[config.mk]
export PLATFORM = ihp-sg13g2
export DESIGN_NAME = load_store_unit_flat
export DESIGN_NICKNAME = d
export VERILOG_FILES = /design/src/rtl/load_store_unit_if.sv /design/src/rtl/load_store_unit.sv /design/src/flat_wrapper.sv
export SDC_FILE = /design/constraint.sdc
export NUM_CORES = 1
export LEC_CHECK = 0
export BUFFER_PORTS_ARGS = -buffer_cell sg13g2_buf_2
export CORE_UTILIZATION = 40
export CTS_BUF_LIST = sg13g2_buf_4
export CTS_CLUSTER_SIZE = 8
export DETAILED_ROUTE_END_ITERATION = 8
export PLACE_DENSITY = 0.73
export SETUP_SLACK_MARGIN = 0.05
export SLEW_MARGIN = 20
export SYNTH_ARGS = -nofsm -noshare
export SYNTH_HDL_FRONTEND = slang
export SYNTH_SLANG_ARGS = --single-unit
[constraint.sdc]
create_clock -name clk -period 2.8 [get_ports clk]
set_clock_uncertainty 0.1 [all_clocks]
set_input_delay 0.14 -clock clk [delete_from_list [all_inputs] [get_ports clk]]
set_output_delay 0.14 -clock clk [all_outputs]
set_load 0.02 [all_outputs]
[src/rtl/load_store_unit_if.sv]
// Request/response and memory-side signal bundle for load_store_unit.
//   slave  : the load/store unit's view (drives req_ready, resp_*, mem_* drive;
//            samples req_* and mem_rdata).
//   master : the CPU plus data-memory environment's view (the reverse).
interface load_store_unit_if;
  logic        req_valid;
  logic        req_ready;
  logic        req_we;
  logic [1:0]  req_size;
  logic        req_unsigned;
  logic [31:0] req_addr;
  logic [31:0] req_wdata;
  logic        resp_valid;
  logic [31:0] resp_rdata;
  logic        resp_err;
  logic        mem_wr_en;
  logic        mem_rd_en;
  logic [31:0] mem_addr;
  logic [31:0] mem_wdata;
  logic [31:0] mem_rdata;

  modport slave (
    input  req_valid, req_we, req_size, req_unsigned, req_addr, req_wdata, mem_rdata,
    output req_ready, resp_valid, resp_rdata, resp_err,
           mem_wr_en, mem_rd_en, mem_addr, mem_wdata
  );

  modport master (
    output req_valid, req_we, req_size, req_unsigned, req_addr, req_wdata, mem_rdata,
    input  req_ready, resp_valid, resp_rdata, resp_err,
           mem_wr_en, mem_rd_en, mem_addr, mem_wdata
  );
endinterface

[src/rtl/load_store_unit.sv]
// Load/store unit: accepts one CPU byte/half/word load or store at a time and
// runs it against a word-addressed data memory of MEM_WORDS 32-bit words.
// Sub-word stores are done as read-modify-write. Illegal requests (size 11 or
// word index out of range) return an error response without touching memory.
// Ports:
//   clk    - clock, rising edge
//   reset  - synchronous, active-high
//   bus    - load_store_unit_if.slave: req_* handshake, resp_* completion,
//            mem_* memory drive, mem_rdata combinational read data
// Build option: define LSU_MISALIGN_TRAP_EN to make misaligned half/word
// accesses illegal; otherwise they are aligned down silently.
module load_store_unit #(
  parameter int unsigned MEM_WORDS = 32
) (
  input logic             clk,
  input logic             reset,
  load_store_unit_if.slave bus
);

  typedef enum logic [2:0] {IDLE, RD, RMW_RD, WR, RESP} state_t;

  state_t      r_state, w_next;
  logic        r_we;
  logic [1:0]  r_size;
  logic        r_uns;
  logic [31:0] r_addr;
  logic [31:0] r_wdata;
  logic [31:0] r_word;
  logic [31:0] r_rdata;
  logic        r_err;

  logic        w_accept;
  logic        w_illegal;
  logic [31:0] w_addr_al;
  logic [31:0] w_lane;
  logic [31:0] w_load_ext;
  logic [31:0] w_merged;

  assign w_accept = (r_state == IDLE) && bus.req_valid;

  // Legality and address alignment are resolved at accept time so the latched
  // address is already the one used for the access.
  always_comb begin
    w_addr_al = bus.req_addr;
    w_illegal = (bus.req_size == 2'b11) ||
                ({2'b00, bus.req_addr[31:2]} >= MEM_WORDS);
`ifdef LSU_MISALIGN_TRAP_EN
    if ((bus.req_size == 2'b01 && bus.req_addr[0]) ||
        (bus.req_size == 2'b10 && bus.req_addr[1:0] != 2'b00))
      w_illegal = 1'b1;
`else
    if (bus.req_size == 2'b01) w_addr_al[0]   = 1'b0;
    if (bus.req_size == 2'b10) w_addr_al[1:0] = 2'b00;
`endif
  end

  // Load lane select: shift the addressed byte/half down to bit 0, then extend.
  always_comb begin
    w_lane = bus.mem_rdata >> {r_addr[1:0], 3'b000};
    case (r_size)
      2'b00:   w_load_ext = r_uns ? {24'h0, w_lane[7:0]}
                                  : {{24{w_lane[7]}}, w_lane[7:0]};
      2'b01:   w_load_ext = r_uns ? {16'h0, w_lane[15:0]}
                                  : {{16{w_lane[15]}}, w_lane[15:0]};
      default: w_load_ext = bus.mem_rdata;
    endcase
  end

  // Store merge: replace only the addressed lanes of the word read in RMW_RD.
  always_comb begin
    w_merged = r_word;
    case (r_size)
      2'b00:   w_merged[{r_addr[1:0], 3'b000} +: 8]  = r_wdata[7:0];
      2'b01:   w_merged[{r_addr[1], 4'b0000} +: 16]  = r_wdata[15:0];
      default: w_merged = r_wdata;
    endcase
  end

  always_ff @(posedge clk) begin
    if (reset) r_state <= IDLE;
    else       r_state <= w_next;
  end

  always_comb begin
    w_next         = r_state;
    bus.req_ready  = 1'b0;
    bus.mem_rd_en  = 1'b0;
    bus.mem_wr_en  = 1'b0;
    bus.mem_addr   = '0;
    bus.mem_wdata  = '0;
    bus.resp_valid = 1'b0;
    bus.resp_err   = 1'b0;
    bus.resp_rdata = '0;
    case (r_state)
      IDLE: begin
        bus.req_ready = 1'b1;
        if (bus.req_valid) begin
          if (w_illegal)                 w_next = RESP;
          else if (!bus.req_we)          w_next = RD;
          else if (bus.req_size == 2'b10) w_next = WR;
          else                           w_next = RMW_RD;
        end
      end
      RD: begin
        bus.mem_rd_en = 1'b1;
        bus.mem_addr  = {2'b00, r_addr[31:2]};
        w_next        = RESP;
      end
      RMW_RD: begin
        bus.mem_rd_en = 1'b1;
        bus.mem_addr  = {2'b00, r_addr[31:2]};
        w_next        = WR;
      end
      WR: begin
        bus.mem_wr_en = 1'b1;
        bus.mem_addr  = {2'b00, r_addr[31:2]};
        bus.mem_wdata = w_merged;
        w_next        = RESP;
      end
      RESP: begin
        bus.resp_valid = 1'b1;
        bus.resp_err   = r_err;
        bus.resp_rdata = r_rdata;
        w_next         = IDLE;
      end
      default: w_next = IDLE;
    endcase
  end

  always_ff @(posedge clk) begin
    if (reset) begin
      r_we    <= 1'b0;
      r_size  <= '0;
      r_uns   <= 1'b0;
      r_addr  <= '0;
      r_wdata <= '0;
      r_word  <= '0;
      r_rdata <= '0;
      r_err   <= 1'b0;
    end else begin
      if (w_accept) begin
        r_we    <= bus.req_we;
        r_size  <= bus.req_size;
        r_uns   <= bus.req_unsigned;
        r_addr  <= w_addr_al;
        r_wdata <= bus.req_wdata;
        r_rdata <= '0;
        r_err   <= w_illegal;
      end
      if (r_state == RD)     r_rdata <= w_load_ext;
      if (r_state == RMW_RD) r_word  <= bus.mem_rdata;
    end
  end

endmodule

[src/flat_wrapper.sv]
// flat-port wrapper written by rule: the top's interface ports become plain ports
module load_store_unit_flat 
#(
  parameter int unsigned MEM_WORDS = 32
)
  (clk, reset, bus_req_valid, bus_req_we, bus_req_size, bus_req_unsigned, bus_req_addr, bus_req_wdata, bus_mem_rdata, bus_req_ready, bus_resp_valid, bus_resp_rdata, bus_resp_err, bus_mem_wr_en, bus_mem_rd_en, bus_mem_addr, bus_mem_wdata);
  load_store_unit_if bus_i ();
  input logic clk;
  input logic reset;
  input wire logic [$bits(bus_i.req_valid)-1:0] bus_req_valid;
  input wire logic [$bits(bus_i.req_we)-1:0] bus_req_we;
  input wire logic [$bits(bus_i.req_size)-1:0] bus_req_size;
  input wire logic [$bits(bus_i.req_unsigned)-1:0] bus_req_unsigned;
  input wire logic [$bits(bus_i.req_addr)-1:0] bus_req_addr;
  input wire logic [$bits(bus_i.req_wdata)-1:0] bus_req_wdata;
  input wire logic [$bits(bus_i.mem_rdata)-1:0] bus_mem_rdata;
  output wire logic [$bits(bus_i.req_ready)-1:0] bus_req_ready;
  output wire logic [$bits(bus_i.resp_valid)-1:0] bus_resp_valid;
  output wire logic [$bits(bus_i.resp_rdata)-1:0] bus_resp_rdata;
  output wire logic [$bits(bus_i.resp_err)-1:0] bus_resp_err;
  output wire logic [$bits(bus_i.mem_wr_en)-1:0] bus_mem_wr_en;
  output wire logic [$bits(bus_i.mem_rd_en)-1:0] bus_mem_rd_en;
  output wire logic [$bits(bus_i.mem_addr)-1:0] bus_mem_addr;
  output wire logic [$bits(bus_i.mem_wdata)-1:0] bus_mem_wdata;
  assign bus_i.req_valid = bus_req_valid;
  assign bus_i.req_we = bus_req_we;
  assign bus_i.req_size = bus_req_size;
  assign bus_i.req_unsigned = bus_req_unsigned;
  assign bus_i.req_addr = bus_req_addr;
  assign bus_i.req_wdata = bus_req_wdata;
  assign bus_i.mem_rdata = bus_mem_rdata;
  assign bus_req_ready = bus_i.req_ready;
  assign bus_resp_valid = bus_i.resp_valid;
  assign bus_resp_rdata = bus_i.resp_rdata;
  assign bus_resp_err = bus_i.resp_err;
  assign bus_mem_wr_en = bus_i.mem_wr_en;
  assign bus_mem_rd_en = bus_i.mem_rd_en;
  assign bus_mem_addr = bus_i.mem_addr;
  assign bus_mem_wdata = bus_i.mem_wdata;
  load_store_unit #(.MEM_WORDS(MEM_WORDS)) u_core (.clk(clk), .reset(reset), .bus(bus_i));
endmodule
==> results of run 1 <==
==> stage by stage <==
step           cells  area (µm²)  hold WS [ns]   util
2_1_floorplan   1046       14800         0.139      -
3_3_place_gp    1259       16200         0.172  0.483
3_5_place_dp    1259       16200         0.175  0.483
4_1_cts         1420       18700         0.169  0.556
5_1_grt         1420       18700         0.149  0.556
6_report        1420       18700         0.184  0.556
==> sequential cells by signal (all words and copies together) (netlist names) <==
name and count:
u_core.r_err 1, u_core.r_word 32, u_core.r_state 3, u_core.r_wdata 32, u_core.r_addr 32, u_core.r_uns 1
u_core.r_size 2, u_core.r_rdata 32
==> cell usage in the layout (no fill, tap or decap), types with 24 or more instances in the layout <==
| cell type | instances |
|---|---|
| a21oi_1 | 150 |
| buf_1 | 92 |
| dfrbpq_1 | 135 |
| nor2_1 | 24 |
| o21ai_1 | 33 |
| dlygate4sd3_1 | 105 |
| nand2_1 | 248 |
| and2_1 | 89 |
| buf_2 | 201 |
| tiehi | 135 |
| buf_4 | 49 |
| a22oi_1 | 39 |
==> logic make-up (layout without fill, tap and decap cells) <==
logic type,Yosys count,count (layout),synth area share
and+or+nand+nor,417,417,0.244
AOI/OAI and AO/OA,247,247,0.176
DFF,135,135,0.480
buffers and inverters,97,471,0.0818
muxes,11,11,0.0159
other,2,137,0.00105
xor gates and xnor gates,2,2,0.00211
==> cell type report <==
class                   instances  area share
clock buffers                  49      0.0380
clock inverters                 7     0.00204
inverters                      17     0.00514
multi-input cells             677       0.323
flip-flops and latches        135       0.354
tie cells                     137      0.0532
repair buffers                398       0.225
==> layer usage <==
metal,global-route usage,routed length [µm],up-vias,part of all wire
Metal2,0.250,19200,3569,0.53
Metal3,0.150,15600,259,0.43
Metal4,0.00280,1620,2,0.044
Metal1,-,-,4037,-
Metal5,0,8,-,0.00022
==> worst max path at each step <==
stage / startpoint / endpoint / slack (ns) / depth (start not counted)
3_3_place_gp: u_core.r_state[1] / u_core.r_addr[20] / 1.17 / 7
4_1_cts: u_core.r_state[0] / bus_resp_rdata[10] / 0.80 / 8
6_report: u_core.r_state[0] / bus_resp_rdata[0] / 0.79 / 8
3_5_place_dp: u_core.r_addr[0] / u_core.r_rdata[30] / 1.15 / 8
2_1_floorplan: u_core.r_state[2] / u_core.r_wdata[30] / 1.55 / 8
5_1_grt: u_core.r_state[0] / bus_resp_rdata[0] / 0.58 / 8
==> cells in the mapped netlist (2+ instances only) <==
library cell	n	area share
nand2_1	248	0.13
a21oi_1	150	0.099
dfrbpq_1	135	0.48
and2_1	89	0.059
a22oi_1	39	0.031
buf_1	39	0.021
o21ai_1	33	0.022
nor2_1	24	0.013
buf_2	19	0.012
inv_1	15	0.0059
nand3_1	13	0.0086
a21o_1	12	0.011
a221oi_1	10	0.011
mux2_1	10	0.013
nor3_1	10	0.0066
buf_4	8	0.0084
buf_8	8	0.014
buf_16	6	0.020
nand2_2	6	0.0047
nand2b_1	6	0.0039
nor4_1	6	0.0047
a21oi_2	3	0.0032
nor2_2	3	0.0024
nor2b_1	3	0.0020
inv_2	2	0.0011
nand4_1	2	0.0016
nor3_2	2	0.0024
==> worst max-delay path: stages (launching register included) <==
cell	delay [ns]
dfrbpq_1	0.20
buf_1	0.15
nor2_1	0.10
and2_1	0.20
buf_1	0.15
buf_1	0.17
buf_1	0.18
and2_1	0.13
buf_2	0.10
==> power breakdown <==
group | total, mW | internal (mW) | switching [mW]
Clock | 1.17 | 0.645 | 0.522
Sequential | 2.71 | 2.68 | 0.0302
Combinational | 0.410 | 0.187 | 0.222
==> metrics.cfg, run 1 <==
[outcome]
status = finished, violations left
violations = fanout limit

[power_and_ir_drop]
p_leak_nw = 1030
p_per_area_nw_per_um2 = 229
vdd_ir_drop_max_mv = 4.22
fin_total_pwr_mw = 4.29

[critical_path]
cp_max_fo = 8
rrSetupSlack_ns = 1.06
timing.rr.start = u_core.r_state[1]
end_kind = output pin
cp.required_ns = 2.56
criticalPathCategory = register to output pin
ff2ff_path_depth = 6
critPathArrivalTime_ns = 1.77
r2r-end = u_core.r_addr[0]
start_kind = register

[cts]
cts_max_path_buffers = 3
cts_sinks = 135
cts_tree = done
cts_resized = 0
cts_buffers = 49
cts_setup_buffers = 0
clockRootBuffer = buf_4
holdBufCountCts = 105
clock_latency_ns = 0.39
cts-htree-levels = 5
cts.clk_slew.worst_paths_ns = 0.04

[sta]
drv_slew = 0
rsz0062_at_grt = false
slew_headroom = 0.836
drv_fanout = 1
tns_ns = 0
setup_viol_count_final = 0
worst_pin_slew_ns = 0.412
fin_crit_ns = 2.01
setup_slack_ns = 0.794
hold_violations = 0
clock.fmax_mhz = 499
period_share = 0.716

[finish]
layout-drive-gt1-share = 0.189
layout.area.seq_um2 = 6610
antenna_cells = 0
syn_to_final_growth_pct = 35.5
fill_cells = 1897
multi_input_area_um2 = 6030
nets = 1518

[floorplan]
die_h_um = 221
dieArea_um2 = 48700
core_area_um2 = 33600
ios = 204
start_util = 0.410
tap_cells = 0
die_w_um = 221
std_cell_rows = 48

[yosys]
synth_seq_cells = 135
ys_dominant_reg_cell = dfrbpq_1
synthDistinctLibCells = 37
syn_area_per_cell_um2 = 15.1
yosysSeqAreaShare = 0.480
netlist_instances = 911
ys_warn_count = 1
syn_area_um2 = 13800

[grt]
grt_pass1_vias = 7993
grt_start_max_net_pins = 17
gr-total-overflow = 0
track_usage = 0.0981
grt_pass1_wl_mm = 54.8
antenna_found_initial = 0

[worst_hold_path]
hold_path.class = register to register
hp-start = u_core.r_rdata[4]
worstHoldPathCells = 2
holdPathEnd = u_core.r_rdata[4]

[placed_design]
place_congestion = 0.563
pre_cts_ws_ns = 1.15
place_hpwl_mm = 27.6
port_buffers = 201

[routing]
antenna_left = 0
vias = 7867
drc_errors = 0
vias_per_cell = 5.54
drt-pass1-iter-count = 4
drt_wl_total_mm = 36.5
avgRoutedWirePerCell_um = 25.7
drtIter0Drc = 443

[flow_run]
drv_cap = 0

(Power assumes the default switching activity.)
==> run 2, diff against run 1 <==
==> constraint.sdc (replaced) <==
create_clock -name clk -period 2.05 [get_ports clk]
set_clock_uncertainty 0.1 [all_clocks]
set_input_delay 0.1025 -clock clk [delete_from_list [all_inputs] [get_ports clk]]
set_output_delay 0.1025 -clock clk [all_outputs]
set_load 0.02 [all_outputs]
==> run 2 against run 1 <==
Against the previous run: the flow still finishes with violations (fanout limit); cell area grew 1.2%; critical endpoint is now bus_mem_wdata[31]; total power grew 37%; die area is the same; global-route usage grew 0.28 points; sequential share of layout area shrank 0.43 points; critical path type unchanged; largest cell class unchanged; sequential power grew 37%; worst setup slack lost 0.66 ns; clock power grew 37%; cell count grew 0.99%; largest power group unchanged.
==> metrics.cfg, run 2 (synthesized netlist as in run 1, its figures left out) <==
[grt]
track_usage = 0.101
grt_pass1_wl_mm = 56.6
gr-total-overflow = 0
grt_pass1_vias = 8044
grt_start_max_net_pins = 17
antenna_found_initial = 0

[floorplan]
ios = 204
start_util = 0.410
dieArea_um2 = 48700
tap_cells = 0
core_area_um2 = 33600
std_cell_rows = 48
die_w_um = 221
die_h_um = 221

[critical_path]
cp.required_ns = 1.85
critPathArrivalTime_ns = 1.71
rrSetupSlack_ns = 0.21
start_kind = register
crit_family = compound AO/OA/AOI/OAI gates
path_buf_inv = 2
criticalPathCategory = register to output pin
critical_path.max_stage_delay_ns = 0.36
end_kind = output pin
ff2ff_path_depth = 7
timing.rr.start = u_core.r_state[1]
r2r-end = u_core.r_addr[25]
path_cells = buf_1 > o21ai_1 > a221oi_1 > nor3_1 > buf_2
cp_max_fo = 8
critPathSlowestCell = o21ai_1

[outcome]
violations = fanout limit
status = finished, violations left

[routing]
vias_per_cell = 5.52
drt_wl_total_mm = 37.2
drt-pass1-iter-count = 4
drtIter0Drc = 469
vias = 7920
avgRoutedWirePerCell_um = 25.9
antenna_left = 0
drc_errors = 0

[worst_hold_path]
holdPathEnd = u_core.r_wdata[24]
worstHoldPathCells = 4
hold_path.class = input port to register
hp-start = bus_req_wdata[24]

[finish]
fin_util = 0.563
nets = 1532
syn_to_final_growth_pct = 37.2
layout-drive-gt1-share = 0.196
layout_commonest_cell = nand2_1
final_cell_mix = nand2_1 (246), buf_2 (207), a21oi_1 (150)
antenna_cells = 0

[cts]
cts.clk_slew.worst_paths_ns = 0.04
cts_buffers = 49
cts_tree = done
clockRootBuffer = buf_4
cts_max_path_buffers = 3
cts_sinks = 135
clock_latency_ns = 0.39
cts-htree-levels = 5

[sta]
timing.hold.ws_ns = 0.145
drv_slew = 0
rsz0062_at_grt = true
slew_headroom = 0.840
clock.fmax_mhz = 523
drv_fanout = 1
hold_violations = 0
tns_ns = 0
period_share = 0.932
fin_crit_ns = 1.91
worst_pin_slew_ns = 0.401
setup_viol_count_final = 0

[power_and_ir_drop]
p_per_area_nw_per_um2 = 311
vdd_ir_drop_max_mv = 8.14
p_leak_nw = 1030
fin_total_pwr_mw = 5.88

[flow_run]
drv_cap = 0

[placed_design]
place_congestion = 0.559
port_buffers = 201
place_hpwl_mm = 27.4

-- run 2: cell count changes in the layout (fill, tap and decap cells not counted), moves of 2 or more --
cell,change
nand2_1,-2
buf_2,+6
dlygate4sd3_1,+9
nor3_1,-2
nand2_2,+2
nor3_2,+2
-- run 2: worst reg2reg max path, stage delays in order, from the launching register on --
cell,delay (ns)
dfrbpq_1,0.24
nor3_2,0.21
and2_1,0.24
buf_1,0.17
buf_1,0.22
nand2_1,0.10
a21oi_1,0.07
dlygate4sd3_1,0.37
-- run 2: worst max-delay path by stage --
stage / slack (ns) / end / cells past startpoint / start
floorplan: 0.80 / u_core.r_wdata[30] / 8 / u_core.r_state[2]
global placement: 0.54 / bus_mem_wdata[17] / 7 / u_core.r_state[0]
detailed placement: 0.53 / bus_mem_wdata[20] / 7 / u_core.r_state[0]
CTS: 0.07 / bus_mem_wdata[0] / 7 / u_core.r_state[0]
global route: -0.04 / bus_mem_addr[18] / 7 / u_core.r_state[0]
finish: 0.14 / bus_mem_wdata[31] / 5 / u_core.r_size[0]
-- run 2: area by class of cell --
| cell class | count | area, µm² |
|---|---|---|
| clock buffers | 49 | 711 |
| clock inverters | 7 | 38.1 |
| fillers | 1875 | 14700 |
| inverters | 17 | 96.2 |
| multi-input cells | 677 | 6070 |
| flip-flops and latches | 135 | 6610 |
| tie cells | 137 | 994 |
| repair buffers | 412 | 4400 |
-- run 2: where the power goes --
part / internal, mW / total (mW) / switching [mW]
clock network: 0.881 / 1.60 / 0.719
logic: 0.269 / 0.578 / 0.309
registers: 3.66 / 3.70 / 0.0413
-- run 2: metal layers --
metal | up-vias | global-route usage | routed length [µm] | part of all wire
Metal1 | 4066 | - | - | -
Metal5 | - | 0 | 0 | 0
Metal3 | 272 | 0.156 | 16100 | 0.43
Metal4 | 0 | 0.00217 | 1610 | 0.043
Metal2 | 3582 | 0.255 | 19500 | 0.52
-- run 2: timing repair --
item,CTS,global route
gates resized for setup,0,9
hold endpoints to repair,135,0
hold buffers,114,0
setup buffers,0,2
endpoints found under the setup margin,0,45
-- run 2: per-stage QoR --
| stage | std cells | setup WS, ns | instance area, µm² |
|---|---|---|---|
| after floorplan | 1046 | 0.803 | 14800 |
| after global placement | 1262 | 0.543 | 16300 |
| after detailed placement | 1262 | 0.533 | 16300 |
| after CTS | 1432 | 0.0733 | 18900 |
| after global routing | 1434 | -0.0447 | 18900 |
| final | 1434 | 0.139 | 18900 |
==> run 3, diff against run 2 <==
--- a/config.mk
+++ b/config.mk
@@ -6,11 +6,13 @@
 export NUM_CORES = 1
 export LEC_CHECK = 0
 export BUFFER_PORTS_ARGS = -buffer_cell sg13g2_buf_2
+export CELL_PAD_IN_SITES_DETAIL_PLACEMENT = 0
+export CELL_PAD_IN_SITES_GLOBAL_PLACEMENT = 1
 export CORE_UTILIZATION = 40
 export CTS_BUF_LIST = sg13g2_buf_4
 export CTS_CLUSTER_SIZE = 8
 export DETAILED_ROUTE_END_ITERATION = 8
-export PLACE_DENSITY = 0.73
+export PLACE_DENSITY = 0.88
 export SETUP_SLACK_MARGIN = 0.05
 export SLEW_MARGIN = 20
 export SYNTH_ARGS = -nofsm -noshare
==> run 3 against run 2 <==
Against the previous run: the run still ends with fanout limit unresolved; combinational power hardly changed; hold slack better by 0.015 ns; cell count hardly changed; non-clock buffer count is 1 lower; critical path type is now input port to register; largest power group unchanged; highest routed layer unchanged.
==> metrics.cfg, run 3 (synthesized netlist as in run 1, its figures left out) <==
[outcome]
status = finished, violations left
violations = fanout limit

[routing]
antenna_left = 0
drt-pass1-iter-count = 5
avgRoutedWirePerCell_um = 25.7
drc_errors = 0
vias = 7782
vias_per_cell = 5.43
drtIter0Drc = 378
drt_wl_total_mm = 36.8

[placed_design]
place_hpwl_mm = 28.0
port_buffers = 201
place_congestion = 0.546

[sta]
slew_headroom = 0.818
worst_pin_slew_ns = 0.455
rsz0062_at_grt = true
tns_ns = 0
period_share = 0.960
clock.fmax_mhz = 508
fin_crit_ns = 1.97
drv_fanout = 1
drv_slew = 0
hold_violations = 0
setup_viol_count_final = 0
timing.hold.ws_ns = 0.161

[power_and_ir_drop]
p_leak_nw = 1030
fin_total_pwr_mw = 5.87
seqPwrFrac = 0.630
vdd_ir_drop_max_mv = 10.8
internal_power_mw = 4.81
p_sw_mw = 1.06
pwr-share-comb = 0.098
p_per_area_nw_per_um2 = 310
clockPowerShare = 0.272
p_sw_frac = 0.180

[critical_path]
cp_max_fo = 4
path_buf_inv = 4
critPathArrivalTime_ns = 2.13
critical_path.max_stage_delay_ns = 0.40
critPathSlowestCell = dlygate4sd3_1
crit_top_cell = dlygate4sd3_1
cp.required_ns = 2.22
criticalPathCategory = input port to register
start_kind = input port
path_cells = dlygate4sd3_1 > buf_2 > nor4_1 > nand3_1 > nor3_2 > nand3_1 > dlygate4sd3_1 > a21oi_1 > dlygate4sd3_1
end_kind = register
crit_family = buffers and inverters

[finish]
fill_cells = 1876
layout-drive-gt1-share = 0.192
syn_to_final_growth_pct = 37.2
antenna_cells = 0
layout_commonest_cell = nand2_1
nets = 1531
final_cell_mix = nand2_1 (247), buf_2 (205), a21oi_1 (150)

[floorplan]
std_cell_rows = 48
die_w_um = 221
ios = 204
start_util = 0.410
die_h_um = 221
tap_cells = 0
dieArea_um2 = 48700
core_area_um2 = 33600

[grt]
use_metal3 = 0.152
antenna_found_initial = 0
busiest_layer = Metal2
track_usage = 0.0997
grtUsagemetal4 = 0.00442
grt_pass1_vias = 8016
gr-total-overflow = 0
grt_start_max_net_pins = 17
use_metal2 = 0.253
grt_pass1_wl_mm = 55.3

[worst_hold_path]
hold_path.class = input port to register

[cts]
cts.clk_slew.worst_paths_ns = 0.04
cts_tree = done
cts-htree-levels = 5
cts_max_path_buffers = 3
cts_buffers = 49
cts_sinks = 135
cts_setup_buffers = 0
clock_latency_ns = 0.39
clockRootBuffer = buf_4

[flow_run]
drv_cap = 0

-- run 3: final cells by class --
class                   count  area [µm²]  share of cell area
repair buffers            411        4420               0.233
clock buffers              49         711              0.0376
tie cells                 137         994              0.0525
flip-flops and latches    135        6610               0.350
inverters                  17        96.2             0.00508
clock inverters             7        38.1             0.00201
multi-input cells         677        6050               0.320
-- run 3: what timing repair did --
action	CTS	global route
endpoints found under the hold margin	135	0
hold buffers	117	0
endpoints found under the setup margin	0	22
gates resized for setup	0	5
-- run 3: per-stage QoR --
stage,utilization,worst slack [ns],instance area (µm²),std cells
finish,0.563,0.0829,18900,1433
global placement,0.483,0.581,16200,1260
global route,0.563,0.0458,18900,1433
detailed placement,0.483,0.539,16200,1260
floorplan,-,0.803,14800,1046
CTS,0.562,0.0843,18900,1433
-- run 3: tightest hold or removal path, stage by stage --
cell	delay, ns
dlygate4sd3_1	0.36
buf_2	0.08
nand2_2	0.03
a21oi_1	0.04
-- run 3: metal layers --
layer   routed length (µm)  share of wire  vias up
Metal1                   -              -     4066
Metal2               19600           0.53     3542
Metal3               15800           0.43      174
Metal4                1330          0.036        0
Metal5                   0              0        -
-- run 3: power groups by stage --
stage          Sequential [mW]  Combinational, mW  Clock [mW]
6_report                  3.70              0.575        1.60
3_3_place_gp              3.73              0.419           0
3_5_place_dp              3.74              0.424           0
2_1_floorplan             3.72              0.309           0
5_1_grt                   3.70              0.631        1.77
4_1_cts                   3.70              0.561        1.63
-- run 3: worst paths after layout --
path                      from                 to  slack, ns  cells after the start
min            bus_req_addr[3]   u_core.r_addr[3]       0.16                      4
min reg2reg  u_core.r_rdata[1]  u_core.r_rdata[1]       0.19                      2
max reg2reg  u_core.r_state[1]   u_core.r_addr[0]       0.16                      6
max           bus_req_addr[27]  u_core.r_state[1]       0.08                      9
